The PDK used here is IHP SG13G2 with a modified .lib file: the timing, capacitance and power values were changed, while the .lef, .gds and wire RC files are unchanged. All results below are for the modified .lib, and differ from what the original PDK gives.

**src/rtl/smart_lighting_pkg.sv**
```systemverilog
// Shared definitions for the smart-lighting command path.
// Holds the press-classifier state type and the default timing constants
// used by gerador_comandos and by the lamp FSM users of this package.
package smart_lighting_pkg;

  typedef enum logic [1:0] {
    IDLE      = 2'd0,
    PRESSED   = 2'd1,
    LONG_HELD = 2'd2
  } press_state_t;

  localparam int DEF_DEBOUNCE_CYC    = 100;
  localparam int DEF_LONG_PRESS_CYC  = 3000;
  localparam int DEF_OFF_TIMEOUT_CYC = 30000;

endpackage

```
**src/rtl/gerador_comandos_debouncer.sv**
```systemverilog
// debouncer: 2-FF synchroniser followed by a stability filter.
//   clk  in  system clock
//   rst  in  asynchronous active-low reset
//   din  in  raw asynchronous level
//   dout out debounced level; follows din only after it has differed from
//            the current output for DEBOUNCE_CYC consecutive cycles
module debouncer #(
  parameter int DEBOUNCE_CYC = 100
) (
  input  logic clk,
  input  logic rst,
  input  logic din,
  output logic dout
);

  localparam int CW = (DEBOUNCE_CYC > 2) ? $clog2(DEBOUNCE_CYC) : 1;
  localparam logic [CW-1:0] CNT_LAST = CW'(DEBOUNCE_CYC - 1);

  logic          sync1_q;
  logic          sync2_q;
  logic          stable_q, stable_d;
  logic [CW-1:0] cnt_q, cnt_d;

  always_comb begin
    stable_d = stable_q;
    cnt_d    = '0;
    if (sync2_q != stable_q) begin
      if (cnt_q == CNT_LAST) begin
        stable_d = sync2_q;
      end else begin
        cnt_d = cnt_q + 1'b1;
      end
    end
  end

  always_ff @(posedge clk or negedge rst) begin
    if (!rst) begin
      sync1_q  <= 1'b0;
      sync2_q  <= 1'b0;
      stable_q <= 1'b0;
      cnt_q    <= '0;
    end else begin
      sync1_q  <= din;
      sync2_q  <= sync1_q;
      stable_q <= stable_d;
      cnt_q    <= cnt_d;
    end
  end

  assign dout = stable_q;

endmodule

```
**src/rtl/gerador_comandos.sv**
```systemverilog
// gerador_comandos: turns raw push-button and infrared presence inputs into
// single-cycle command pulses for the lamp-mode FSM.
//   clk         in  system clock
//   rst         in  asynchronous active-low reset
//   push_button in  raw button level, 1 = pressed
//   infrared    in  raw presence sensor, 1 = presence
//   a           out pulse: long press (toggle auto/manual)
//   b           out pulse: short press released (toggle lamp, manual)
//   c           out pulse: absence timeout expired (lamp off, auto)
//   d           out pulse: presence rising edge (lamp on, auto)
module gerador_comandos #(
  parameter int DEBOUNCE_CYC    = smart_lighting_pkg::DEF_DEBOUNCE_CYC,
  parameter int LONG_PRESS_CYC  = smart_lighting_pkg::DEF_LONG_PRESS_CYC,
  parameter int OFF_TIMEOUT_CYC = smart_lighting_pkg::DEF_OFF_TIMEOUT_CYC
) (
  input  logic clk,
  input  logic rst,
  input  logic push_button,
  input  logic infrared,
  output logic a,
  output logic b,
  output logic c,
  output logic d
);

  import smart_lighting_pkg::*;

  localparam int PW = $clog2(LONG_PRESS_CYC + 1);
  localparam int TW = $clog2(OFF_TIMEOUT_CYC);
  localparam logic [PW-1:0] PRESS_LONG = PW'(LONG_PRESS_CYC);
  // The count register lags the increment by one, so expiry is detected
  // one below the advertised terminal value.
  localparam logic [TW-1:0] TIMER_LAST = TW'(OFF_TIMEOUT_CYC - 2);

  logic pb_stable;
  logic ir_sync1_q, ir_sync_q, ir_prev_q;

  press_state_t  state_q, state_d;
  logic [PW-1:0] press_cnt_q, press_cnt_d;
  logic          timer_run_q, timer_run_d;
  logic [TW-1:0] timer_q, timer_d;
  logic          a_q, a_d, b_q, b_d, c_q, c_d, d_q, d_d;

  debouncer #(.DEBOUNCE_CYC(DEBOUNCE_CYC)) u_pb_debounce (
    .clk  (clk),
    .rst  (rst),
    .din  (push_button),
    .dout (pb_stable)
  );

  // Press classifier: release before the long threshold is a short press.
  always_comb begin
    state_d     = state_q;
    press_cnt_d = press_cnt_q;
    a_d         = 1'b0;
    b_d         = 1'b0;
    unique case (state_q)
      IDLE: begin
        if (pb_stable) begin
          state_d     = PRESSED;
          press_cnt_d = PW'(1);
        end
      end
      PRESSED: begin
        if (!pb_stable) begin
          state_d = IDLE;
          b_d     = 1'b1;
        end else if (press_cnt_q == PRESS_LONG) begin
          state_d = LONG_HELD;
          a_d     = 1'b1;
        end else begin
          press_cnt_d = press_cnt_q + 1'b1;
        end
      end
      LONG_HELD: begin
        if (!pb_stable) state_d = IDLE;
      end
      default: state_d = IDLE;
    endcase
  end

  // Presence edges and absence timer.
  always_comb begin
    timer_run_d = timer_run_q;
    timer_d     = timer_q;
    c_d         = 1'b0;
    d_d         = 1'b0;
    if (ir_sync_q && !ir_prev_q) begin
      d_d         = 1'b1;
      timer_run_d = 1'b0;
      timer_d     = '0;
    end else if (!ir_sync_q && ir_prev_q) begin
      timer_run_d = 1'b1;
      timer_d     = '0;
    end else if (timer_run_q && !ir_sync_q) begin
      if (timer_q == TIMER_LAST) begin
        c_d         = 1'b1;
        timer_run_d = 1'b0;
        timer_d     = '0;
      end else begin
        timer_d = timer_q + 1'b1;
      end
    end
  end

  always_ff @(posedge clk or negedge rst) begin
    if (!rst) begin
      ir_sync1_q  <= 1'b0;
      ir_sync_q   <= 1'b0;
      ir_prev_q   <= 1'b0;
      state_q     <= IDLE;
      press_cnt_q <= '0;
      timer_run_q <= 1'b0;
      timer_q     <= '0;
      a_q         <= 1'b0;
      b_q         <= 1'b0;
      c_q         <= 1'b0;
      d_q         <= 1'b0;
    end else begin
      ir_sync1_q  <= infrared;
      ir_sync_q   <= ir_sync1_q;
      ir_prev_q   <= ir_sync_q;
      state_q     <= state_d;
      press_cnt_q <= press_cnt_d;
      timer_run_q <= timer_run_d;
      timer_q     <= timer_d;
      a_q         <= a_d;
      b_q         <= b_d;
      c_q         <= c_d;
      d_q         <= d_d;
    end
  end

  assign a = a_q;
  assign b = b_q;
  assign c = c_q;
  assign d = d_q;

endmodule

```
**config.mk**
```make
export PLATFORM = ihp-sg13g2
export DESIGN_NAME = gerador_comandos
export DESIGN_NICKNAME = d
export VERILOG_FILES = /design/src/rtl/smart_lighting_pkg.sv /design/src/rtl/gerador_comandos_debouncer.sv /design/src/rtl/gerador_comandos.sv
export SDC_FILE = /design/constraint.sdc
export NUM_CORES = 1
export LEC_CHECK = 0
export BUFFER_PORTS_ARGS = -buffer_cell sg13g2_buf_4
export CORE_ASPECT_RATIO = 2
export CORE_MARGIN = 35
export CORE_UTILIZATION = 40
export DETAILED_ROUTE_END_ITERATION = 10
export GPL_ROUTABILITY_DRIVEN = 0
export LIB_FILES = /design/modified/sg13g2_stdcell_typ_1p20V_25C.lib
export SLEW_MARGIN = 20
export SYNTH_ARGS = -nofsm -noshare
export SYNTH_HDL_FRONTEND = slang
export SYNTH_SLANG_ARGS = --single-unit
```
**constraint.sdc**
```tcl
create_clock -name clk -period 1.5 [get_ports clk]
set_input_delay 0 -clock clk [delete_from_list [all_inputs] [get_ports clk]]
set_output_delay 0 -clock clk [all_outputs]
set_load 0.05 [all_outputs]
```
**ihp-sg13g2_excerpts/config.mk**
```make
# From ihp-sg13g2/config.mk (excerpt)
# A value set with ?= is a default, which the design's own settings replace.
export DONT_USE_CELLS += \
sg13g2_lgcp_1 \
sg13g2_sighold \
sg13g2_slgcp_1 \
sg13g2_dfrbp_2
export IO_PLACER_V ?= Metal2
export IO_PLACER_H ?= Metal3
export MIN_ROUTING_LAYER    ?= Metal2
export MAX_ROUTING_LAYER    ?= Metal5
```
**ihp-sg13g2_excerpts/tech.lef**
```lef
# From ihp-sg13g2/lef/sg13g2_tech.lef (excerpt)
LAYER Metal2
  TYPE ROUTING ;
  DIRECTION VERTICAL ;
  PITCH 0.48 ;
  WIDTH 0.20 ;
END Metal2
LAYER Metal3
  TYPE ROUTING ;
  DIRECTION HORIZONTAL ;
  PITCH 0.42 ;
  WIDTH 0.20 ;
END Metal3
LAYER Metal4
  TYPE ROUTING ;
  DIRECTION VERTICAL ;
  PITCH 0.48 ;
  WIDTH 0.20 ;
END Metal4
LAYER Metal5
  TYPE ROUTING ;
  DIRECTION HORIZONTAL ;
  PITCH 0.42 ;
  WIDTH 0.20 ;
END Metal5
# From ihp-sg13g2/lef/sg13g2_stdcell.lef (excerpt)
SITE CoreSite
  CLASS CORE ;
  SIZE 0.48 BY 3.78 ;
END CoreSite
```
**ihp-sg13g2_excerpts/setRC.tcl**
```tcl
# From ihp-sg13g2/setRC.tcl (excerpt)
# Resistance in kohm and capacitance in pF, per um of wire. Final timing uses extracted values instead.
set_layer_rc -layer Metal2 -resistance 2.53519E-03 -capacitance 1.69121E-04
set_layer_rc -layer Metal3 -resistance 1.54329E-03 -capacitance 1.82832E-04
set_layer_rc -layer Metal4 -resistance 6.31424E-04 -capacitance 1.66454E-04
set_layer_rc -layer Metal5 -resistance 6.84051E-04 -capacitance 8.57431E-05
set_wire_rc -signal -resistance 2.07259E-03 -capacitance 1.73072E-04
set_wire_rc -clock -resistance 2.48603E-03 -capacitance 1.44812E-04
```
**ihp-sg13g2_excerpts/modified/cells.lib**
```liberty
/* modified .lib: these are not the original PDK's values */
/* Excerpt of the modified library that the flow read. Cells: for some kinds of gate, the type with
   the most total area after synthesis (run 1). Some cells of the worst setup path after layout (run
   1) are included. Delay tables are given for some arcs of that path, cut to the rows and columns
   near its slews and loads. Further tables are examples, with their first few index points only.
   Everything else is left out. */
/* /design/modified/sg13g2_stdcell_typ_1p20V_25C.lib (modified) */
library (sg13g2_stdcell_typ_1p20V_25C) {
  delay_model : table_lookup;
  capacitive_load_unit (1,pf);
  leakage_power_unit : "1pW";
  time_unit : "1ns";
  voltage_unit : "1V";
  nom_voltage : 1.2;
  power_lut_template (POWER_7x7ds1) {
    variable_1 : input_transition_time;
    variable_2 : total_output_net_capacitance;
  }
  lu_table_template (TIMING_DELAY_7x7ds1) {
    variable_1 : input_net_transition;
    variable_2 : total_output_net_capacitance;
  }
  power_lut_template (passive_POWER_7x1ds1) {
    variable_1 : input_transition_time;
  }
  cell (sg13g2_a21oi_1) {
    area : 9.072;
    cell_leakage_power : 59.528;
    pin (Y) {
      direction : "output";
      function : "!((A1*A2)+B1)";
      max_capacitance : 0.3;
      timing () {
        related_pin : "A2";
        timing_sense : negative_unate;
        timing_type : combinational;
        cell_fall (TIMING_DELAY_7x7ds1) {
          index_1 ("0.0966, 0.174");
          index_2 ("0.001, 0.0234, 0.039, 0.0648");
          values ( \
            "0.0870302, 0.2107, 0.288149, 0.414925", \
            "0.109747, 0.249508, 0.330074, 0.458286" \
          );
        }
      }
      internal_power () {
        related_pin : "B1";
        rise_power (POWER_7x7ds1) {
          index_1 ("0.0186, 0.0966");
          index_2 ("0.001, 0.0234, 0.039");
          values ( \
            "0.00127877, 0.00153391, 0.00151038", \
            "0.00124488, 0.00139201, 0.00141939" \
          );
        }
      }
    }
    pin (A1) {
      direction : "input";
      capacitance : 0.0029235;
    }
    pin (A2) {
      direction : "input";
      capacitance : 0.00295801;
    }
    pin (B1) {
      direction : "input";
      capacitance : 0.00279194;
    }
  }
  cell (sg13g2_and2_1) {
    area : 9.072;
    cell_leakage_power : 89.4465;
    pin (X) {
      direction : "output";
      function : "(A*B)";
      max_capacitance : 0.3;
      timing () {
        related_pin : "A";
        timing_sense : positive_unate;
        timing_type : combinational;
        cell_rise (TIMING_DELAY_7x7ds1) {
          index_1 ("0.0186, 0.0966, 0.174");
          index_2 ("0.001, 0.0234, 0.039");
          values ( \
            "0.078894, 0.160748, 0.212754", \
            "0.1172, 0.200212, 0.252128", \
            "0.142337, 0.226332, 0.278517" \
          );
        }
      }
    }
    pin (A) {
      direction : "input";
      capacitance : 0.0019832;
    }
    pin (B) {
      direction : "input";
      capacitance : 0.00197817;
    }
  }
  cell (sg13g2_buf_1) {
    area : 7.2576;
    cell_leakage_power : 57.3648;
    pin (X) {
      direction : "output";
      function : "A";
      max_capacitance : 0.3;
      timing () {
        related_pin : "A";
        timing_sense : positive_unate;
        timing_type : combinational;
        cell_fall (TIMING_DELAY_7x7ds1) {
          index_1 ("0.0966, 0.174, 0.3294, 0.6408");
          index_2 ("0.001, 0.0234, 0.039");
          values ( \
            "0.102578, 0.170563, 0.212502", \
            "0.126505, 0.196157, 0.238226", \
            "0.15927, 0.233507, 0.275462", \
            "0.202404, 0.284726, 0.326724" \
          );
        }
      }
    }
    pin (A) {
      direction : "input";
      capacitance : 0.00248973;
    }
  }
  cell (sg13g2_dfrbpq_1) {
    area : 48.9888;
    cell_leakage_power : 433.939;
    pin (Q) {
      direction : "output";
      function : "IQ";
      max_capacitance : 0.3;
      timing () {
        related_pin : "CLK";
        timing_sense : non_unate;
        timing_type : rising_edge;
        cell_fall (TIMING_DELAY_7x7ds1) {
          index_1 ("0.0186, 0.0966, 0.174");
          index_2 ("0.0234, 0.039");
          values ( \
            "0.154747, 0.180361", \
            "0.182671, 0.208386", \
            "0.201359, 0.227046" \
          );
        }
      }
    }
    pin (CLK) {
      direction : "input";
      capacitance : 0.00310204;
      internal_power () {
        rise_power (passive_POWER_7x1ds1) {
          index_1 ("0.0186, 0.0966, 0.174");
          values ( \
            "0.00916884, 0.00884821, 0.00887013" \
          );
        }
      }
    }
    pin (D) {
      direction : "input";
      capacitance : 0.00158997;
    }
    pin (RESET_B) {
      direction : "input";
      capacitance : 0.00569706;
    }
    ff (IQ,IQN) {
      clear : "RESET_B'";
      clocked_on : "CLK";
      next_state : "D";
    }
  }
  cell (sg13g2_inv_1) {
    area : 5.4432;
    cell_leakage_power : 43.4722;
    pin (Y) {
      direction : "output";
      function : "!(A)";
      max_capacitance : 0.3;
      timing () {
        related_pin : "A";
        timing_sense : negative_unate;
        timing_type : combinational;
        cell_rise (TIMING_DELAY_7x7ds1) {
          index_1 ("0.0186, 0.0966, 0.174");
          index_2 ("0.001, 0.0234");
          values ( \
            "0.0205647, 0.0848969", \
            "0.0398334, 0.127379", \
            "0.0494593, 0.16103" \
          );
        }
      }
    }
    pin (A) {
      direction : "input";
      capacitance : 0.00341227;
    }
  }
  cell (sg13g2_mux2_1) {
    area : 18.144;
    cell_leakage_power : 216.778;
    pin (X) {
      direction : "output";
      function : "(!S*A0)+(S*A1)";
      max_capacitance : 0.3;
      timing () {
        related_pin : "A0";
        timing_sense : positive_unate;
        timing_type : combinational;
        cell_rise (TIMING_DELAY_7x7ds1) {
          index_1 ("0.0186, 0.0966, 0.174");
          index_2 ("0.001, 0.0234, 0.039");
          values ( \
            "0.0676534, 0.128128, 0.16614", \
            "0.0980647, 0.158824, 0.196918", \
            "0.118759, 0.180283, 0.2185" \
          );
        }
      }
    }
    pin (A0) {
      direction : "input";
      capacitance : 0.00283616;
    }
    pin (A1) {
      direction : "input";
      capacitance : 0.0029423;
    }
    pin (S) {
      direction : "input";
      capacitance : 0.00515132;
    }
  }
  cell (sg13g2_nand2_1) {
    area : 7.2576;
    cell_leakage_power : 67.4338;
    pin (Y) {
      direction : "output";
      function : "!(A*B)";
      max_capacitance : 0.3;
      timing () {
        related_pin : "A";
        timing_sense : negative_unate;
        timing_type : combinational;
        cell_rise (TIMING_DELAY_7x7ds1) {
          index_1 ("0.0186, 0.0966, 0.174");
          index_2 ("0.001, 0.0234, 0.039");
          values ( \
            "0.0145395, 0.0555906, 0.0832614", \
            "0.0279716, 0.0828883, 0.111546", \
            "0.0346748, 0.104517, 0.136598" \
          );
        }
      }
    }
    pin (A) {
      direction : "input";
      capacitance : 0.00242418;
    }
    pin (B) {
      direction : "input";
      capacitance : 0.00250162;
    }
  }
  cell (sg13g2_nor2_1) {
    area : 7.2576;
    cell_leakage_power : 53.9003;
    pin (Y) {
      direction : "output";
      function : "!(A+B)";
      max_capacitance : 0.3;
      internal_power () {
        related_pin : "B";
        rise_power (POWER_7x7ds1) {
          index_1 ("0.0186, 0.0966");
          index_2 ("0.001, 0.0234, 0.039");
          values ( \
            "0.00154586, 0.001835, 0.00183673", \
            "0.00148813, 0.00165971, 0.00168429" \
          );
        }
      }
    }
    pin (A) {
      direction : "input";
      capacitance : 0.00249336;
    }
    pin (B) {
      direction : "input";
      capacitance : 0.00239363;
    }
  }
  cell (sg13g2_nor4_1) {
    area : 10.8864;
    pin (Y) {
      direction : "output";
      function : "!(A+B+C+D)";
      max_capacitance : 0.3;
      timing () {
        related_pin : "B";
        timing_sense : negative_unate;
        timing_type : combinational;
        cell_rise (TIMING_DELAY_7x7ds1) {
          index_1 ("0.0186, 0.0966, 0.174");
          index_2 ("0.001, 0.0234");
          values ( \
            "0.0743519, 0.253137", \
            "0.0911435, 0.270752", \
            "0.102373, 0.284824" \
          );
        }
      }
    }
    pin (A) {
      direction : "input";
      capacitance : 0.00244913;
    }
    pin (B) {
      direction : "input";
      capacitance : 0.00246246;
    }
    pin (C) {
      direction : "input";
      capacitance : 0.00243731;
    }
    pin (D) {
      direction : "input";
      capacitance : 0.00232272;
    }
  }
  cell (sg13g2_o21ai_1) {
    area : 9.072;
    cell_leakage_power : 126.64;
    pin (Y) {
      direction : "output";
      function : "!((A1+A2)*B1)";
      max_capacitance : 0.3;
      timing () {
        related_pin : "A2";
        timing_sense : negative_unate;
        timing_type : combinational;
        cell_fall (TIMING_DELAY_7x7ds1) {
          index_1 ("0.0186, 0.0966");
          index_2 ("0.001, 0.0234, 0.039");
          values ( \
            "0.0460072, 0.156397, 0.231496", \
            "0.0732018, 0.197427, 0.273496" \
          );
        }
      }
    }
    pin (A1) {
      direction : "input";
      capacitance : 0.00394471;
    }
    pin (A2) {
      direction : "input";
      capacitance : 0.0039085;
    }
    pin (B1) {
      direction : "input";
      capacitance : 0.00375527;
    }
  }
  cell (sg13g2_or2_1) {
    area : 9.072;
    cell_leakage_power : 96.5118;
    pin (X) {
      direction : "output";
      function : "(A+B)";
      max_capacitance : 0.3;
      timing () {
        related_pin : "A";
        timing_sense : positive_unate;
        timing_type : combinational;
        cell_fall (TIMING_DELAY_7x7ds1) {
          index_1 ("0.0186, 0.0966");
          index_2 ("0.001, 0.0234");
          values ( \
            "0.110347, 0.187277", \
            "0.145285, 0.223194" \
          );
        }
      }
    }
    pin (A) {
      direction : "input";
      capacitance : 0.00192563;
    }
    pin (B) {
      direction : "input";
      capacitance : 0.00179175;
    }
  }
  cell (sg13g2_xnor2_1) {
    area : 14.5152;
    cell_leakage_power : 173.343;
    pin (Y) {
      direction : "output";
      function : "!(A^B)";
      max_capacitance : 0.3;
      timing () {
        related_pin : "A";
        timing_sense : non_unate;
        timing_type : combinational;
        cell_rise (TIMING_DELAY_7x7ds1) {
          index_1 ("0.0186, 0.0966, 0.174");
          index_2 ("0.001, 0.0234");
          values ( \
            "0.0500444, 0.171502", \
            "0.0753828, 0.201096", \
            "0.0911234, 0.226658" \
          );
        }
      }
    }
    pin (A) {
      direction : "input";
      capacitance : 0.00477852;
    }
    pin (B) {
      direction : "input";
      capacitance : 0.00432506;
    }
  }
}
```
# results with the modified .lib
== Word-level counts from Yosys, hierarchy flattened ==
Index checks and enable logic that the tools add are counted.

* Multiplexer cells: 29
* Reduce and logical (&&, ||, !) cells: 13
* Add/sub/neg operators: 3
* Eq/ne operators: 11

{| class="wikitable"
|+ Operator list
! kind !! count
|-
| two-way mux 15 bit || 4
|-
| two-way mux 12 bit || 3
|-
| case mux 12 bit (2 select lines) || 1
|-
| adder 15 x 1 -> 15 bit (second input constant) || 1
|-
| == test 15 bit (second input constant) || 1
|-
| two-way mux 1 bit || 14
|-
| two-way mux 7 bit || 2
|-
| adder 12 x 1 -> 12 bit (second input constant) || 1
|-
| == test 12 bit (second input constant) || 1
|-
| two-way mux 2 bit || 4
|-
| adder 7 x 1 -> 7 bit (second input constant) || 1
|-
| == test 7 bit (second input constant) || 1
|-
| case mux 2 bit (3 select lines) || 1
|-
| nonzero test 3 bit || 2
|-
| != test 2 x 1 -> 1 bit (second input constant) || 2
|-
| != test 2 bit (second input constant) || 2
|-
| AND reduction 2 bit || 2
|-
| AND reduction 4 bit || 1
|-
| logical AND 1 bit || 3
|-
| != test 3 bit (second input constant) || 1
|-
| AND reduction 3 bit || 1
|-
| == test 2 x 1 -> 1 bit (second input constant) || 1
|-
| == test 2 bit (second input constant) || 1
|-
| zero test 1 bit || 2
|-
| 3 further kinds || 3
|}

* Input bits: 4
* Logic and storage cells: 71
* Register bits after elaboration: 47
* Output and inout bits: 4

== Longest topological paths before layout ==
Gate-level depths: netlist (run 1).

* Word-level depth: 5
* Mapped depth: 6
* Depth with buffers taken out: 5

== Hierarchy ==
From an unflattened synthesis (run 1), not the netlist that was laid out.

* Cell total of the unflattened synthesis: 222
* Area total of the unflattened synthesis: 4049.6 um^2

{| class="wikitable"
|+ By module, submodules not included
! module !! times used !! cells each !! sequential area each (um^2) !! area an instance (um^2)
|-
| gerador_comandos || 1 || 185 || 1812.6 || 3260.4
|-
| debouncer || 1 || 37 || 489.9 || 789.3
|}

== Least setup slack after synthesis (run 1) ==
No wires, ideal clock.

* Path type: flip-flop to flip-flop
* Start: register press_cnt_q[3]
* End: register press_cnt_q[4]
* Data arrival time: 826 ps
* Slack: 578 ps
* Required time: 1404 ps
* Library setup time: 96 ps
* Cell stages (with the launch flop): 6
* Path buffers: 0
* Period minus slack after synthesis: 922 ps
* Cells stage by stage: dfrbpq_1 > nand3_1 > or2_1 > o21ai_1 > mux2_2 > o21ai_1

* Longest elaborated chain between the ends: 4
* Elaborated cells on any way between the ends: 7
* Those cells by class: add/sub (1); eq/ne (2); mux (3); reduce/logical (1)

{| class="wikitable"
|+ RTL lines
! element !! RTL line !! RTL
|-
| from (decl) || gerador_comandos.sv:39 || <nowiki>logic [PW-1:0] press_cnt_q, press_cnt_d;</nowiki>
|-
| from (signal assigned) || gerador_comandos.sv:124 || <nowiki>press_cnt_q <= press_cnt_d;</nowiki>
|-
| adder 12 x 1 -> 12 bit || gerador_comandos.sv:72 || <nowiki>press_cnt_d = press_cnt_q + 1'b1;</nowiki>
|-
| two-way mux 12 bit || gerador_comandos.sv:68 || <nowiki>end else if (press_cnt_q == PRESS_LONG) begin</nowiki>
|-
| two-way mux 12 bit || gerador_comandos.sv:65 || <nowiki>if (!pb_stable) begin</nowiki>
|-
| case mux 12 bit (2 select lines) || gerador_comandos.sv:57 || <nowiki>unique case (state_q)</nowiki>
|}

Several ways; a longest one is shown, not always the timed one. The select of a mux whose other input is x is not followed.
A chain may end at the register's enable or synchronous reset.

== Worst setup path after layout (run 1) ==
* Start: register timer_q[0]
* End: register timer_q[3]

* Longest elaborated chain between the ends: 5
* Elaborated cells on any way between the ends: 6
* Those cells by class: add/sub (1); eq/ne (1); mux (4)

{| class="wikitable"
|+ RTL lines
! element !! RTL line !! RTL
|-
| from (decl) || gerador_comandos.sv:41 || <nowiki>logic [TW-1:0] timer_q, timer_d;</nowiki>
|-
| from (signal assigned) || gerador_comandos.sv:126 || <nowiki>timer_q <= timer_d;</nowiki>
|-
| adder 15 x 1 -> 15 bit / == test 15 bit (equally long branches) || gerador_comandos.sv:101, gerador_comandos.sv:96 ||
|-
| two-way mux 15 bit (*) || gerador_comandos.sv:96 || <nowiki>if (timer_q == TIMER_LAST) begin</nowiki>
|-
| two-way mux 15 bit (*) || gerador_comandos.sv:95 || <nowiki>end else if (timer_run_q && !ir_sync_q) begin</nowiki>
|-
| two-way mux 15 bit (*) || gerador_comandos.sv:92 || <nowiki>end else if (!ir_sync_q && ir_prev_q) begin</nowiki>
|-
| two-way mux 15 bit (*) || gerador_comandos.sv:88 || <nowiki>if (ir_sync_q && !ir_prev_q) begin</nowiki>
|}

Mark *: on every way between the ends. The rest lies on a longest branch, timed or not. The select of a mux whose other input is x is not followed.

== Use of the excerpt's cells after synthesis (run 1) ==
{| class="wikitable"
|+ Cells by type
! cell type !! count !! area (um^2)
|-
| dfrbpq_1 || 47 || 2302.5
|-
| nor2_1 || 29 || 210.5
|-
| a21oi_1 || 18 || 163.3
|-
| xnor2_1 || 10 || 145.2
|-
| nand2_1 || 18 || 130.6
|-
| inv_1 || 14 || 76.2
|-
| and2_1 || 7 || 63.5
|-
| o21ai_1 || 7 || 63.5
|-
| nor4_1 || 4 || 43.5
|-
| mux2_1 || 2 || 36.3
|-
| or2_1 || 4 || 36.3
|-
| buf_1 || 3 || 21.8
|-
| other types (17) || 70 || 769.2
|-
| all cells || 233 || 4062.3
|}

== Slew, load and delay along the final worst setup path (run 1) ==
Loads are pin plus wire capacitance. Wire resistance can move a delay away from a plain table lookup.

* Path type: flip-flop to flip-flop
* Launch clock arrival: 0.2939 ns

{| class="wikitable"
|+ Arcs
! cell type !! pins !! edges !! wire delay to the input (ns) !! slew at the input (ns) !! output load (pF) !! arc delay (ns)
|-
| dfrbpq_1 || CLK->Q || rise->fall || 0.0000 || 0.0600 || 0.0248 || 0.1717
|-
| or2_1 || A->X || fall->fall || 0.0004 || 0.0607 || 0.0036 || 0.1381
|-
| nor4_1 || B->Y || fall->rise || 0.0000 || 0.0350 || 0.0078 || 0.1319
|-
| a21oi_1 || A2->Y || rise->fall || 0.0001 || 0.1231 || 0.0289 || 0.2513
|-
| buf_1 || A->X || fall->fall || 0.0005 || 0.2250 || 0.0200 || 0.1977
|-
| a21oi_1 || A2->Y || fall->rise || 0.0001 || 0.0886 || 0.0057 || 0.1306
|-
| o21ai_1 || A2->Y || rise->fall || 0.0001 || 0.0924 || 0.0026 || 0.0807
|}

* Data arrival time: 1.3970 ns
* Required time: 1.7117 ns
* Slack: 0.3147 ns

# results with the modified .lib
==> results.cfg, run 1 <==
[sta]
drv_slew = 0
hold_viol_final = 0
timing.final.ws_setup_ns = 0.315
drv_fanout = 0
tns_ns = 0
period_share = 0.790
finalClockSkew_ns = 0.00601
whs_ns = 0.146
setup_viol = 0
tightest_slew_ns = 0.321
slew_headroom = 0.872
rsz0062_at_grt = false
period_needed_ns = 1.19
max_clock_freq_mhz = 844

[floorplan]
nWellTaps = 0
fp.dieW_um = 141
core_area_um2 = 9670
boundaryPins = 8
die_y_um = 213
start_util = 0.420
die-area_um2 = 30000
rows = 36

[finish]
syn2layout_area_growth_pct = 8.13
antenna-diode-count = 0
final_nets = 265
fillers = 571
multi_input_area_um2 = 1650
drive_above_1_share = 0.0731
seqCellArea_um2 = 2300
final_core_util = 0.454

[logic_synthesis]
syn-num-nets = 237
synth_warnings = 1
ys.flop_type = dfrbpq_1
synth_area_per_cell_um2 = 17.4
ys_seq_area_frac = 0.567
syn_inst = 233
ys_top_cells_by_count = dfrbpq_1 (47), nor2_1 (29), a21oi_1 (18), nand2_1 (18), inv_1 (14)
syn_area_um2 = 4060
yosysMostFrequentCell = dfrbpq_1
ys_top_cells_by_area = dfrbpq_1 (57%), nor2_1 (5.2%), a21oi_1 (4.0%), xnor2_1 (3.6%), nand2_1 (3.2%)
synth_top_area_frac = 0.567
ys_ff_latch = 47
synth_cell_types = 29
yosys.area.top_type = dfrbpq_1

[clock_network]
clock_sinks = 47
cts_buffers = 9
post-cts-setup-buffers = 0
clk_path_buf_depth = 2
htreeDepth = 3
post_cts_resized = 0
path_clk_slew_ns = 0.06
cts_tree = built
clk_latency_ns = 0.29
hold_buffers = 3
ctsRootBufferMaster = buf_4

[critical_path]
max_stage_delay_ns = 0.25
r2r_slack_ns = 0.31
start_kind = flop
path_cells = or2_1 -> nor4_1 -> a21oi_1 -> buf_1 -> a21oi_1 -> o21ai_1
cp-end-kind = flop
required_ns = 1.71
worst_path_max_delay_cell = a21oi_1
crit_type = reg2reg
crit_path_frequent_cell = a21oi_1
worstPathArrival_ns = 1.40
cp_max_fo = 8

[global_route]
grt_first_pass_wirelength_mm = 9.78
grt_max_degree = 9
grt_overflow = 0
grt_antenna_before_repair = 0
grt_pass1_vias = 1600
grt_usage = 0.0292

[placed_design]
dp_slack_ns = 0.330
port_buffers = 7
place_hpwl_mm = 4.46

[min_path]
holdCritPathClass = reg2reg

[job]
drv_cap = 0

[run_status]
status = complete, no violations

[drt]
via_per_inst = 6.40
routedWlPerCell_um = 23.1
first_iter_violations = 106
wl_mm = 6.00
route.vias.total = 1663
drt_pass1_iterations = 4
drc = 0
final_antenna_net_count = 0

[power]
leakage_uw = 0.236
p_per_area_nw_per_um2 = 438
peakVddDrop_mv = 1.87
## through the flow
step                      cells  total power, uW  instance area (um^2)
after floorplan             233             1480                  4060
after global placement      247             1510                  4210
after detailed placement    247             1510                  4210
after CTS                   260             1940                  4390
after global routing        260             1990                  4390
final                       260             1920                  4390
## cell type report
type,instances,share of cell area
Clock inverter,1,0.00124
Sequential cell,47,0.524
Timing Repair Buffer,21,0.0525
Clock buffer,9,0.0297
Multi-Input combinational cell,168,0.375
Inverter,14,0.0173
## final timing paths
check,start,endpoint,depth (start not counted)
worst max-delay path,timer_q[0],timer_q[3],6
worst min-delay path,u_pb_debounce.sync1_q,u_pb_debounce.sync2_q,0
worst min register to register,u_pb_debounce.sync1_q,u_pb_debounce.sync2_q,0
min in group asynchronous,rst,timer_q[8],2
max in group asynchronous,rst,ir_sync_q,4
worst max register to register,timer_q[0],timer_q[3],6
## state kept, by name, indices dropped and copies added (netlist names), 2 cells and up
name,flops
u_pb_debounce.cnt_q,7
press_cnt_q,12
timer_q,15
state_q,2
## power by group
part | internal, uW | switching (uW)
combinational | 21.5 | 46.0
clock | 148 | 282
sequential | 1410 | 12.2
## logic make-up after synthesis
kind of cell | count (synthesis) | share of synthesized area
XOR/XNOR | 18 | 0.0643
AND/OR/NAND/NOR | 116 | 0.254
multiplexers | 3 | 0.0138
buffers and inverters | 18 | 0.0277
flip-flops | 47 | 0.567
AO/OA/AOI/OAI | 31 | 0.0732
## placed cells by master, fill, tap and decap left out, types with 10 or more instances in the layout
cell type,Yosys,routed
a21oi_1,18,18
buf_1,3,11
buf_4,1,16
dfrbpq_1,47,47
inv_1,14,15
nand2_1,18,18
nand2b_1,12,12
nand3_1,10,10
nor2_1,29,29
nor3_1,11,11
xnor2_1,10,10
## layer usage
| metal | vias up | routed length, um | GRT usage |
|---|---|---|---|
| Metal1 | 887 | - | - |
| Metal2 | 753 | 3670 | 0.0851 |
| Metal3 | 23 | 2220 | 0.0367 |
| Metal4 | 0 | 114 | 0 |
| Metal5 | - | 0 | 0 |
## worst max-delay path, delay by kind of cell, from the launching register on
| family | cells | cell delay (ns) |
|---|---|---|
| buf+inv | 1 | 0.20 |
| flops | 1 | 0.17 |
| compound gates | 3 | 0.46 |
| simple gates | 2 | 0.27 |
Note: power is estimated with default switching activity, not from simulation.
==> run 2: changes to the inputs <==
==> constraint.sdc (replaced) <==
create_clock -name clk -period 1.15 [get_ports clk]
set_input_delay 0 -clock clk [delete_from_list [all_inputs] [get_ports clk]]
set_output_delay 0 -clock clk [all_outputs]
set_load 0.05 [all_outputs]
# results with the modified .lib
==> run 2 against run 1 <==
Net effect: critical path depth shrank 1; non-clock buffer count grew 6; global-route usage grew 0.16 points; flip-flop and latch count is the same; hold slack gained 0.00083 ns.
==> results.cfg, run 2 (synthesis results as in run 1) <==
[power]
leakage_uw = 0.231
peakVddDrop_mv = 3.41
p_per_area_nw_per_um2 = 564
fin_total_pwr_uw = 2500

[placed_design]
port_buffers = 7
dp_slack_ns = 0.104
place_hpwl_mm = 4.77

[min_path]
min_to = ir_sync_q
holdCritPathClass = reg2reg
worst_hold_path.num_cells = 0
min_from = ir_sync1_q

[floorplan]
start_util = 0.420
fp.dieW_um = 141
core_area_um2 = 9670
die-area_um2 = 30000
boundaryPins = 8
die_y_um = 213
nWellTaps = 0
rows = 36

[critical_path]
worst_r2r_endpoint = press_cnt_q[5]
startpoint = press_cnt_q[3]
path_cells = nand3_1 -> or2_1 -> o21ai_1 -> and2_1 -> or3_1
cp_max_fo = 5
crit_type = reg2reg
r2r_slack_ns = 0.09
max_stage_delay_ns = 0.31
required_ns = 1.36
worst_path_max_delay_cell = o21ai_1
ff2ff_path_depth = 5
start_kind = flop
worstPathArrival_ns = 1.27
worst-path-buf-inv = 0
r2r-start = press_cnt_q[3]
cp-end-kind = flop
crit_family = simple AND/OR/NAND/NOR gates

[sta]
tightest_slew_ns = 0.333
timing.final.ws_setup_ns = 0.0901
setup_viol = 0
tns_ns = 0
drv_fanout = 0
period_needed_ns = 1.06
finalClockSkew_ns = 0.00369
drv_slew = 0
hold_viol_final = 0
period_share = 0.922
max_clock_freq_mhz = 943
slew_headroom = 0.867
rsz0062_at_grt = false

[clock_network]
hold_buffers = 3
post_cts_resized = 0
ctsRootBufferMaster = buf_4
post-cts-setup-buffers = 0
path_clk_slew_ns = 0.06
htreeDepth = 3
cts_buffers = 9
clk_path_buf_depth = 2
clk_latency_ns = 0.29
clock_sinks = 47
cts_tree = built

[global_route]
grt_pass1_vias = 1640
grt_max_degree = 9
grt_antenna_before_repair = 0
grt_first_pass_wirelength_mm = 10.3
grt_overflow = 0
grt_usage = 0.0307

[finish]
largest_reg_flops = 15
layout_commonest_cell = dfrbpq_1
max_flop_register = timer_q
final_nets = 271
drive_above_1_share = 0.0789
antenna-diode-count = 0
reg_top3 = timer_q (15), press_cnt_q (12), u_pb_debounce.cnt_q (7)
syn2layout_area_growth_pct = 9.29
final_cell_mix = dfrbpq_1 (47), nor2_1 (29), nand2_1 (18), a21oi_1 (18), buf_4 (16)

[drt]
final_antenna_net_count = 0
first_iter_violations = 70
wl_metal4_um = 136
wl_metal2_mm = 3.79
drt_pass1_iterations = 4
wl_mm = 6.18
drc = 0
topRoutingLayerUsed = Metal4
metal3_length_mm = 2.26
routedWlPerCell_um = 23.2
route.vias.total = 1681
via_per_inst = 6.32

[run_status]
status = complete, no violations

[job]
drv_cap = 0
run 2: worst max path at each step:
stage	endpoint	slack, ns	depth (start not counted)
6_report	press_cnt_q[5]	0.09	5
5_1_grt	timer_q[13]	0.004	6
4_1_cts	press_cnt_q[5]	0.08	5
3_5_place_dp	press_cnt_q[5]	0.10	5
3_3_place_gp	timer_q[13]	0.13	6
2_1_floorplan	press_cnt_q[4]	0.23	5
run 2: final cells by class:
class	instances	area (um^2)
clock inverter	1	5.44
timing repair buffer	27	278
inverter	14	76.2
clock buffer	9	131
fill	593	5230
multi-input combinational	168	1650
sequential	47	2300
run 2: layer usage:
layer   global-route usage  vias up
Metal3              0.0407       22
Metal4            0.000745        0
Metal2              0.0864      760
Metal5                   0        -
Metal1                   -      899
run 2: per-stage QoR:
stage	hold slack (ns)	area (um^2)	cells	utilization
after floorplan	0.0239	4060	233	-
after global placement	0.0944	4250	253	0.440
after detailed placement	0.0947	4250	253	0.440
after CTS	0.149	4440	266	0.459
after global routing	0.155	4440	266	0.459
final	0.147	4440	266	0.459
run 2: worst register-to-register path, stage by stage, from the launching register on:
cell	delay, ns
dfrbpq_1	0.17
nand3_1	0.06
or2_1	0.16
o21ai_1	0.31
and2_1	0.19
or3_1	0.09
run 2: where the power goes:
group | internal, uW | switching, uW
clock | 194 | 359
sequential | 1840 | 15.8
combinational | 29.7 | 63.2
==> run 3: changes to the inputs <==
--- a/config.mk
+++ b/config.mk
@@ -8,7 +8,7 @@
 export BUFFER_PORTS_ARGS = -buffer_cell sg13g2_buf_4
 export CORE_ASPECT_RATIO = 2
 export CORE_MARGIN = 35
-export CORE_UTILIZATION = 40
+export CORE_UTILIZATION = 45
 export DETAILED_ROUTE_END_ITERATION = 10
 export GPL_ROUTABILITY_DRIVEN = 0
 export LIB_FILES = /design/modified/sg13g2_stdcell_typ_1p20V_25C.lib
# results with the modified .lib
==> run 3 against run 2 <==
Net effect: final cell count did not move; clock skew rose by 0.0042 ns; sequential share of layout area fell by 0.13 points; via count fell by 5.2%; total power rose by 0.63%; final area rose by 0.25%; flip-flop and latch count did not move; utilization rose by 6.0 points; die area fell by 6.6%; sequential power barely moved.
==> results.cfg, run 3 (synthesis results as in run 1) <==
[placed_design]
place_hpwl_mm = 4.43
port_buffers = 7
placed_area_um2 = 4250
dp_cells = 251

[global_route]
grt_usage = 0.0313
grt_max_degree = 9
grt_first_pass_wirelength_mm = 9.79
grt_overflow = 0
grt_antenna_before_repair = 0
grt_pass1_vias = 1567

[floorplan]
rows = 34
nWellTaps = 0
boundaryPins = 8
fp.dieW_um = 137
die_y_um = 204
start_util = 0.474
core_area_um2 = 8570
die-area_um2 = 28000

[critical_path]
path_cells = or2_1 -> nor4_1 -> a21oi_1 -> buf_2 -> a21oi_1 -> o21ai_1
worst_path_max_delay_cell = buf_2
max_stage_delay_ns = 0.18
cp-end-kind = flop
startpoint = timer_q[0]
worstPathArrival_ns = 1.23
required_ns = 1.36
worst_r2r_endpoint = timer_q[13]
crit_type = reg2reg
worst-path-buf-inv = 1
start_kind = flop
r2r_slack_ns = 0.13
cp_max_fo = 8
crit_family = compound AO/OA/AOI/OAI gates
ff2ff_path_depth = 6
r2r-start = timer_q[0]
crit_path_frequent_cell = a21oi_1

[sta]
setup_viol = 0
period_needed_ns = 1.02
slew_headroom = 0.880
hold_viol_final = 0
drv_fanout = 0
period_share = 0.887
finalClockSkew_ns = 0.00793
max_clock_freq_mhz = 981
tightest_slew_ns = 0.302
tns_ns = 0
drv_slew = 0
rsz0062_at_grt = false

[clock_network]
path_clk_slew_ns = 0.06
clock_sinks = 47
clk_path_buf_depth = 2
cts_buffers = 9
htreeDepth = 3
ctsRootBufferMaster = buf_4
cts_tree = built
clk_latency_ns = 0.30

[finish]
fillers = 498
instances_no_fill = 266
syn2layout_area_growth_pct = 9.56
drive_above_1_share = 0.0902
layout_commonest_cell = dfrbpq_1
final_area_um2 = 4450
largest_reg_flops = 15
final_nets = 271
reg_top3 = timer_q (15), press_cnt_q (12), u_pb_debounce.cnt_q (7)
max_flop_register = timer_q
antenna-diode-count = 0
final_cell_mix = dfrbpq_1 (47), nor2_1 (29), nand2_1 (18), a21oi_1 (18), buf_4 (17)

[power]
p_switching_uw = 453
p_clk_frac = 0.226
p_int_uw = 2070
peakVddDrop_mv = 3.36
switching_share = 0.180
p_per_area_nw_per_um2 = 566
p_comb_frac = 0.037
power_frac_seq = 0.737
leakage_uw = 0.186

[drt]
drc = 0
route.vias.total = 1594
final_antenna_net_count = 0
wl_mm = 6.02
routedWlPerCell_um = 22.6
drt_pass1_iterations = 4
first_iter_violations = 59
via_per_inst = 5.99

[run_status]
status = complete, no violations

[job]
drv_cap = 0

[min_path]
min_from = ir_sync1_q
holdCritPathClass = reg2reg
worst_hold_path.num_cells = 0
min_to = ir_sync_q
-- run 3: cell types whose count changed in the layout (fill, tap and decap cells not counted) --
cell	before	now
buf_4	16	17
buf_1	15	12
buf_2	2	4
-- run 3: power groups by stage --
stage / Clock [uW] / Combinational (uW) / Sequential [uW]
after floorplan: 0 / 38.4 / 1890
after global placement: 0 / 89.3 / 1890
after detailed placement: 0 / 90.2 / 1890
after CTS: 591 / 95.7 / 1860
after global routing: 648 / 106 / 1860
final: 569 / 93.4 / 1860
-- run 3: cell type report --
class / count / area, um^2 / area share
Inverter: 14 / 76.2 / 0.0171
Clock buffer: 9 / 131 / 0.0294
Multi-Input combinational cell: 168 / 1650 / 0.370
Timing Repair Buffer: 27 / 288 / 0.0648
Sequential cell: 47 / 2300 / 0.517
Clock inverter: 1 / 5.44 / 0.00122
-- run 3: timing repair --
| item | in CTS | in global routing |
|---|---|---|
| gates resized for setup | 0 | 1 |
| endpoints found under the setup margin | 0 | 6 |
| setup buffers | 0 | 2 |
| hold buffers | 3 | 0 |
| hold endpoints to repair | 5 | 0 |
-- run 3: layer usage --
layer | vias to the layer above | track usage | routed length [um]
Metal2 | 677 | 0.0928 | 3740
Metal4 | 0 | 0 | 193
Metal1 | 897 | - | -
Metal5 | - | 0 | 0
Metal3 | 20 | 0.0389 | 2090
-- run 3: worst max-delay path by stage --
stage                                end  depth (start not counted)
final                        timer_q[13]                          6
after global routing         timer_q[13]                          6
after CTS                 press_cnt_q[5]                          5
after detailed placement  press_cnt_q[5]                          5
after global placement    press_cnt_q[4]                          5
after floorplan           press_cnt_q[4]                          5
-- run 3: metrics by stage --
step | hold slack, ns | utilization | setup slack (ns) | power [uW]
2_1_floorplan | 0.0239 | - | 0.228 | 1930
3_3_place_gp | 0.0945 | 0.495 | 0.111 | 1980
3_5_place_dp | 0.0950 | 0.495 | 0.106 | 1980
4_1_cts | 0.147 | 0.517 | 0.0769 | 2540
5_1_grt | 0.159 | 0.519 | 0.0237 | 2610
6_report | 0.148 | 0.519 | 0.130 | 2520
-- run 3: worst reg2reg max path, stage by stage (launching register included) --
cell      delay (ns)
dfrbpq_1        0.17
or2_1           0.14
nor4_1          0.13
a21oi_1         0.15
buf_2           0.18
a21oi_1         0.11
o21ai_1         0.08
